--- config.mk ---
export PLATFORM = asap7
export DESIGN_NAME = pcie_ctrl_fsm
export DESIGN_NICKNAME = d
export VERILOG_FILES = /design/src/rtl/pcie_ctrl_fsm.sv
export SDC_FILE = /design/constraint.sdc
export NUM_CORES = 1
export LEC_CHECK = 0
export BUFFER_PORTS_ARGS = -buffer_cell BUFx2_ASAP7_75t_R
export CAP_MARGIN = 20
export CORE_AREA = 1.2 1.2 6.2 10
export CORNER = BC
export CTS_CLUSTER_DIAMETER = 8
export DETAILED_ROUTE_END_ITERATION = 6
export DIE_AREA = 0 0 7.4 11.2
export HOLD_SLACK_MARGIN = 3.0
export PLACE_DENSITY = 0.72
export SYNTH_ARGS = -nofsm -noshare
export SYNTH_HDL_FRONTEND = slang
export SYNTH_SLANG_ARGS = --single-unit
--- constraint.sdc ---
# times in ps, capacitances in fF
create_clock -name clk -period 220 [get_ports clk]
set_input_delay 11 -clock clk [delete_from_list [all_inputs] [get_ports clk]]
set_output_delay 11 -clock clk [all_outputs]
set_load 10 [all_outputs]
--- src/rtl/pcie_ctrl_fsm.sv ---
// pcie_ctrl_fsm: control FSM that sequences the PCIe datapath and supplies FIFO thresholds
module pcie_ctrl_fsm #(
  parameter int LENGTH = 4,
  parameter int NUM_FIFOS = 5,
  parameter int UMBRAL_DEFAULT = 1
) (
  input  logic                 clk,
  input  logic                 reset,
  input  logic                 init,
  input  logic [LENGTH-1:0]    umbral_MF_in,
  input  logic [LENGTH-1:0]    umbral_VC_in,
  input  logic [LENGTH-1:0]    umbral_D_in,
  input  logic [NUM_FIFOS-1:0] fifo_empties,
  input  logic [NUM_FIFOS-1:0] fifo_errors,
  output logic [LENGTH-1:0]    umbral_MF_out,
  output logic [LENGTH-1:0]    umbral_VC_out,
  output logic [LENGTH-1:0]    umbral_D_out,
  output logic [2:0]           state,
  output logic                 idle_out,
  output logic                 active_out,
  output logic [NUM_FIFOS-1:0] error_out
);
  typedef enum logic [2:0] {
    ST_RESET  = 3'd0,
    ST_INIT   = 3'd1,
    ST_IDLE   = 3'd2,
    ST_ACTIVE = 3'd3,
    ST_ERROR  = 3'd4
  } state_t;
  localparam logic [LENGTH-1:0] UDEF = LENGTH'(UMBRAL_DEFAULT);
  state_t              state_q;
  logic [LENGTH-1:0]   mf_q, vc_q, d_q;
  logic                idle_q, active_q;
  logic [NUM_FIFOS-1:0] err_q;
  function automatic logic [LENGTH-1:0] fix(input logic [LENGTH-1:0] v);
    return (v == '0) ? UDEF : v;
  endfunction
  // State, thresholds and flags; idle/active are decoded from the next state so they align with it
  always_ff @(posedge clk) begin
    if (!reset) begin
      state_q  <= ST_RESET;
      mf_q     <= UDEF;
      vc_q     <= UDEF;
      d_q      <= UDEF;
      idle_q   <= 1'b0;
      active_q <= 1'b0;
      err_q    <= '0;
    end else begin
      idle_q   <= 1'b0;
      active_q <= 1'b0;
      case (state_q)
        ST_RESET: state_q <= ST_INIT;
        ST_INIT: begin
          mf_q <= fix(umbral_MF_in);
          vc_q <= fix(umbral_VC_in);
          d_q  <= fix(umbral_D_in);
          if (!init) begin
            state_q <= ST_IDLE;
            idle_q  <= 1'b1;
          end
        end
        ST_IDLE, ST_ACTIVE: begin
          if (|fifo_errors) begin
            state_q <= ST_ERROR;
            err_q   <= err_q | fifo_errors;
          end else if (init) begin
            state_q <= ST_INIT;
          end else if (&fifo_empties) begin
            state_q <= ST_IDLE;
            idle_q  <= 1'b1;
          end else begin
            state_q  <= ST_ACTIVE;
            active_q <= 1'b1;
          end
        end
        ST_ERROR: err_q <= err_q | fifo_errors;
        default: begin
          state_q <= ST_RESET;
          mf_q    <= UDEF;
          vc_q    <= UDEF;
          d_q     <= UDEF;
          err_q   <= '0;
        end
      endcase
    end
  end
  assign state         = state_q;
  assign umbral_MF_out = mf_q;
  assign umbral_VC_out = vc_q;
  assign umbral_D_out  = d_q;
  assign idle_out      = idle_q;
  assign active_out    = active_q;
  assign error_out     = err_q;
endmodule

**After elaboration in Yosys (flattened, before gate mapping)**

Cells that the tools add are included.

- $add $sub $neg: 0
- Multipliers: 0
- Div/mod/pow operators: 0
- Magnitude comparators: 0
- Eq/ne operators: 6
- Shift operators: 0
- Multiplexer cells: 19
- Bitwise gates (word level): 5
- Reductions and logical operators: 12

Operator list:

| cell | number |
|---|---|
| $pmux 4 s2 | 3 |
| $pmux 5 s3 | 1 |
| $logic_not 4->1 | 3 |
| $mux 4 | 3 |
| $pmux 3 s4 | 1 |
| $reduce_or 8->1 | 1 |
| $eq 3x2->1 const B | 2 |
| $mux 1 | 6 |
| $mux 3 | 2 |
| $mux 5 | 1 |
| $or 5x5->5 | 1 |
| $reduce_and 5->1 | 1 |
| $reduce_or 5->1 | 1 |
| $ne 2x2->1 const B | 2 |
| $not 1->1 | 4 |
| $reduce_and 2->1 | 2 |
| $reduce_or 2->1 | 2 |
| $reduce_or 4->1 | 1 |
| $eq 3x1->1 const B | 1 |
| $eq 3x3->1 const B | 1 |
| $logic_not 3->1 | 1 |
| $mux 2 | 1 |
| $pmux 1 s2 | 1 |

- Register bits: 22
- Latch bits: 0
- Memory bits (writable): 0
- Bits in read-only memories: 0
- Output and inout port bits: 22
- Logic and storage cells: 49
- Memories: 0

**Depth between registers and ports, before layout**

Gate-level depths: netlist (run 1).

- Depth after elaboration: 5
- Gate-level depth with buffers: 6
- Depth with buffers taken out: 4

**Least setup slack after synthesis (run 1)**

Ideal clock, no wire load.

- Kind: register -> register
- From: register state_q[0], in the netlist state[0]
- To: register d_q[3], in the netlist umbral_D_out[3]
- Arrival: 158.3 ps
- Required time: 205.0 ps
- Path slack: 46.6 ps
- Cell stages (with the launch flop): 6
- Path buffers: 1
- Period minus slack after synthesis: 173.4 ps
- Path through: DFFHQNx1 -> INVx1 -> AND3x1 -> BUFx2 -> AO22x1 -> AND2x2

- Longest elaborated chain between the ends: 3

RTL lines:

| item | line | source |
|---|---|---|
| start, declared | 31 | `state_t state_q;` |
| start signal, assigned | 41 | `state_q <= ST_RESET;` |
| start signal, assigned | 52 | `ST_RESET: state_q <= ST_INIT;` |
| start signal, assigned | 58 | `state_q <= ST_IDLE;` |
| $eq 3x2->1 (tied with other cells) | 51 | `case (state_q)` |
| $reduce_or 4->1 (no line) | -- |  |
| $pmux 4 s2 | 51 |  |
| end signal, assigned | 56 | `d_q <= fix(umbral_D_in);` |
| end, declared | 32 | `logic [LENGTH-1:0] mf_q, vc_q, d_q;` |

Parallel ways exist; a longest one is shown, timed or not.
A chain may end at the register's enable or synchronous reset.

**Worst setup path after layout (run 1)**

- From: register state_q[1], in the netlist state[1]
- To: register d_q[0], in the netlist umbral_D_out[0]

The elaborated chain is that of the path after synthesis.

==> results of run 1 <==
flip-flops by register name, indices dropped and copies added (netlist names):
signal / flops
active_out: 1
error_out: 5
umbral_D_out: 4
umbral_VC_out: 4
state: 3
umbral_MF_out: 4
idle_out: 1
cells by family after synthesis:
family                 share of synthesized area (%)
AND/OR/NAND/NOR                                23.16
buffers and inverters                          12.45
AO/OA/AOI/OAI                                  19.49
flip-flops                                     44.90
layer usage:
layer  GRT usage (%)  up-vias
M2             9.099      614
M4             3.903        7
M1                 -      506
M3             9.807       84
M6                 0        0
M5             1.307        0
M7                 0        -
tightest hold or removal path, stage by stage:
cell	delay [ps]
BUFx2	10
BUFx2	15
INVx1	7
AND4x1	12
worst max-delay path by stage:
stage                       endpoint  slack, ps  depth (start not counted)
CTS                  umbral_D_out[0]         41                          5
global placement    umbral_MF_out[0]         57                          4
detailed placement  umbral_MF_out[0]         53                          4
finish               umbral_D_out[0]         41                          5
floorplan            umbral_D_out[3]         47                          5
global route         umbral_D_out[0]         36                          5
cells in the mapped netlist, drive strengths merged:
library cell	count
AO32	4
AND4	4
DFFHQN	22
INV	27
AO21	1
OR5	1
NAND2	7
AOI21	6
AND2	11
AO22	9
NOR3	1
OAI21	2
BUF	6
OA211	1
AND3	2
OR3	4
NOR2	5
metrics by stage:
| stage | utilization, % | instance area (um2) | setup slack, ps | cells |
|---|---|---|---|---|
| final | 50.03 | 21.24 | 40.77 | 248 |
| after global routing | 50.03 | 21.24 | 35.63 | 248 |
| after CTS | 50.03 | 21.24 | 41.49 | 248 |
| after detailed placement | 44.78 | 19.01 | 53.44 | 218 |
| after global placement | 44.78 | 19.01 | 57.02 | 218 |
| after floorplan | - | 14.29 | 46.64 | 113 |
layout make-up:
class                   count  area, um2  area share (%)
clock buffers               4     0.3353           1.579
inverters                  27      1.196           5.628
multi-input cells          58      6.094           28.69
flip-flops and latches     22      6.415           30.20
well taps                  64      1.866           8.785
repair buffers             73      5.336           25.12
power breakdown:
group / leakage (uW) / switching (uW) / total (uW) / internal, uW
combinational: 0.00823 / 72.8 / 118 / 45.4
clock: 0.000217 / 45.3 / 74.9 / 29.5
sequential: 0.00349 / 4.55 / 170 / 165
==> impl_metrics.toml, run 1 <==
[floorplan]
core-area_um2 = 42.46
die_w_um = 7.400
num_io_pins = 47
die_area_um2 = 82.88
num_rows = 32
fp.dieH_um = 11.20
initial_core_util_pct = 33.65

[power_and_ir_drop]
finalPower_uw = 362.6
p_leak_uw = 0.01194
power_density_nw_per_um2 = 17070
ir_drop_uv = 5587

[setup_path]
rr_worst_depth = 5
startpoint = "state[1]"
crit_path_cell_trace = "AND2x4 > AO21x1 > AO32x1 > NAND2x1 > BUFx2"
crit_family = "flip-flops"
critPathBufInv = 1
max_stage_delay_ps = 64
critPathKind = "register to register"
cp.arrival_ps = 209
critPathSlowestCell = "DFFHQNx1"
rrSetupSlack_ps = 41
endpoint_kind = "register"
r2r-start = "state[1]"
required_ps = 250
start_kind = "register"
worstPathMaxFanout = 12
r2r_end = "umbral_D_out[0]"

[logic_synthesis]
syn_inst = 113
avgSynthCellArea_um2 = 0.1264
synth_fp_nets = 138
synth_top_area_share_pct = 44.90
yosysTopAreaCell = "DFFHQNx1"
yosys-top-cells-area = "DFFHQNx1, AO22x1, INVx1"
ys_warn_count = 1
synth.cell_area_um2 = 14.29
yosysSeqAreaShare_pct = 44.90
ys_ff_latch = 22
ys_types = 21

[detailed_routing]
drc = 0
route.m4.wl_um = 60
first_pass_iters = 2
wl_m3_um = 146
routedWlPerCell_um = 1.315
drt_iter0_markers = 9
highest_layer = "M5"
routedLengthm2_um = 114
wl_um = 326
viasPerCell = 4.883
vias = 1211
ant_nets = 0

[finish]
num-fill-cells = 213
mostFrequentLayoutCells = "BUFx2, INVx1, DFFHQNx1"
diodes = 0
syn_to_final_growth_pct = 48.68
nNetsFinal = 210
layout-drive-gt1-share_pct = 50.00
layout_commonest_cell = "BUFx2"

[sta]
slew_violations = 0
setup_viol = 0
slew-limit-headroom_pct = 80.45
fin_crit_sh_pct = 81.47
clock_skew_ps = 2.763
worst_pin_slew_ps = 62.55
hold_viol_final = 0
layout_min_cycle_time_ps = 179.2
setup_tns_ps = 0
rsz0062_at_grt = "no"
max_freq_ghz = 5.579
fin_hold_ws_ps = 6.523

[global_route]
grt_pass1_wl_um = 527
grt_usage_pct = 4.919
grt_pass1_vias = 1236
overflow = 0
grt_max_degree = 18

[cts]
cts_sinks = 22
cts_resized = 0
cts_made_buffers = 3
cts_tree = "done"
clock_latency_ps = 35
clkSlewWorstSetupHoldPaths_ps = 27
postCtsSetupRepairBufs = 0
cts_root_buf = "BUFx2"
htreeDepth = 1
clockBufferDepth = 2
ctsHoldBuffers = 26

[hold_path]
min_to = "state[1]"
hold_path.class = "input port to register"
hold_start = "init"
holdPathStages = 4

[placed_design]
place_hpwl_um = 254.6
gp_congestion = 0.5021
portBuffers = 46

[run_status]
outcome = "finished, final reports clean"

[flow_run]
max_cap_viol_count = 0
(Power assumes the default switching activity.)
==> run 2, diff against run 1 <==
==> constraint.sdc (replaced) <==
# times in ps, capacitances in fF
create_clock -name clk -period 170 [get_ports clk]
set_input_delay 8.5 -clock clk [delete_from_list [all_inputs] [get_ports clk]]
set_output_delay 8.5 -clock clk [all_outputs]
set_load 10 [all_outputs]
==> run 2 against run 1 <==
Net effect: sequential share of layout area down 0.57 points; clock skew about the same; sequential power rose by 29%; core utilization up 0.96 points; clock power rose by 31%; first-iteration DRC count grew 22%; total power up 31%; combinational power rose by 34%; largest power group unchanged; highest routed layer unchanged.
==> impl_metrics.toml, run 2 (synthesized netlist as in run 1, its figures left out) <==
[setup_path]
start_kind = "register"
critPathKind = "register to register"
rrSetupSlack_ps = 5
critPathBufInv = 1
max_stage_delay_ps = 50
crit_family = "compound AO/OA/AOI/OAI gates"
worstPathMaxFanout = 12
r2r_end = "umbral_MF_out[0]"
cp.arrival_ps = 193
critPathSlowestCell = "DFFHQNx1"
endpoint_kind = "register"
rr_worst_depth = 5
required_ps = 198
r2r-start = "state[1]"
crit_path_cell_trace = "AND2x4 > AO21x1 > AO32x1 > NAND2x1 > BUFx2"

[detailed_routing]
ant_nets = 0
drc = 0
viasPerCell = 4.885
vias = 1236
routedWlPerCell_um = 1.312
first_pass_iters = 2
drt_iter0_markers = 11
wl_um = 332

[cts]
cts_resized = 0
htreeDepth = 1
cts_sinks = 22
cts_made_buffers = 3
clockBufferDepth = 2
cts_tree = "done"
clock_latency_ps = 35
clkSlewWorstSetupHoldPaths_ps = 28
cts_root_buf = "BUFx2"

[power_and_ir_drop]
power_frac_comb_pct = 33.3
p_int_uw = 314.6
pwr-share-seq_pct = 46.2
pwr-share-clk_pct = 20.6
sw_frac_of_total_pct = 33.89
p_leak_uw = 0.01229
p_sw_uw = 161.3
power_density_nw_per_um2 = 21980
ir_drop_uv = 7540

[global_route]
overflow = 0
grt_pass1_wl_um = 554
grt_pass1_vias = 1241
grt_usage_pct = 5.084
grt_max_degree = 18

[finish]
mostFrequentLayoutCells = "BUFx2, INVx1, DFFHQNx1"
num-fill-cells = 217
multi_input_comb_area_um2 = 6.094
syn_to_final_growth_pct = 51.53
layoutNonFillerInstCount = 253
regArea_um2 = 6.415
nNetsFinal = 215
postLayoutCellArea_um2 = 21.65
diodes = 0
layout-drive-gt1-share_pct = 51.85
layout_commonest_cell = "BUFx2"
largest_reg_flops = 5

[floorplan]
initial_core_util_pct = 33.65
core-area_um2 = 42.46
num_rows = 32
die_area_um2 = 82.88
die_w_um = 7.400
num_io_pins = 47
fp.dieH_um = 11.20

[sta]
max_freq_ghz = 6.077
clock_skew_ps = 2.811
rsz0062_at_grt = "no"
slew-limit-headroom_pct = 82.91
slew_violations = 0
hold_viol_final = 0
setup_tns_ps = 0
worst_pin_slew_ps = 54.70
fin_crit_sh_pct = 96.79
layout_min_cycle_time_ps = 164.5
setup_viol = 0

[placed_design]
place_hpwl_um = 250.7
place_area_um2 = 19.20
gp_congestion = 0.5106
portBuffers = 46
placed_cells = 220

[hold_path]
min_to = "state[1]"
hold_path.class = "input port to register"
hold_start = "init"
holdPathStages = 4

[flow_run]
max_cap_viol_count = 0

[run_status]
outcome = "finished, final reports clean"
-- run 2: worst max path at each step --
stage | end | slack (ps) | startpoint | cells past startpoint
floorplan | umbral_D_out[3] | 12 | state[0] | 5
global placement | umbral_MF_out[0] | 24 | state[1] | 4
detailed placement | umbral_MF_out[0] | 22 | state[1] | 4
CTS | umbral_MF_out[0] | 7 | state[1] | 5
global route | umbral_MF_out[0] | 2 | state[1] | 5
finish | umbral_MF_out[0] | 5 | state[1] | 5
-- run 2: cell type report --
cell class / count / area share (%)
clock buffers: 4 / 1.549
flip-flops and latches: 22 / 29.63
repair buffers: 78 / 26.46
multi-input cells: 58 / 28.15
inverters: 27 / 5.589
well taps: 64 / 8.620
-- run 2: timing repair --
| action | CTS | global route |
|---|---|---|
| endpoints found under the hold margin | 20 | 0 |
| hold buffers | 29 | 0 |
| setup buffers | 0 | 0 |
-- run 2: power groups by stage --
stage / Sequential, uW / Clock, uW / Combinational [uW]
3_5_place_dp: 228 / 0 / 142
3_3_place_gp: 227 / 0 / 141
6_report: 220 / 98.0 / 158
5_1_grt: 221 / 107 / 165
4_1_cts: 220 / 99.4 / 158
2_1_floorplan: 226 / 0 / 112
-- run 2: through the flow --
step / setup WS, ps / util, % / hold slack, ps / total power (uW)
detailed placement: 21.73 / 45.23 / 25.12 / 369.7
CTS: 6.896 / 51.00 / 3.529 / 477.4
floorplan: 11.98 / - / 11.28 / 337.7
global route: 2.239 / 51.00 / 4.208 / 491.8
global placement: 24.50 / 45.23 / 25.00 / 368.6
finish: 5.458 / 51.00 / 3.879 / 475.9
-- run 2: worst register-to-register path: stages (launching register included) --
cell      delay, ps
DFFHQNx1         50
AND2x4           21
AO21x1           31
AO32x1           33
NAND2x1           8
BUFx2            15
-- run 2: layer usage --
layer / GRT usage (%) / up-vias / wire length [um]
M1: - / 516 / -
M5: 0.9548 / 0 / 4
M6: 0 / 0 / 0
M2: 10.63 / 638 / 128
M3: 9.918 / 73 / 151
M4: 3.376 / 9 / 48
M7: 0 / - / 0
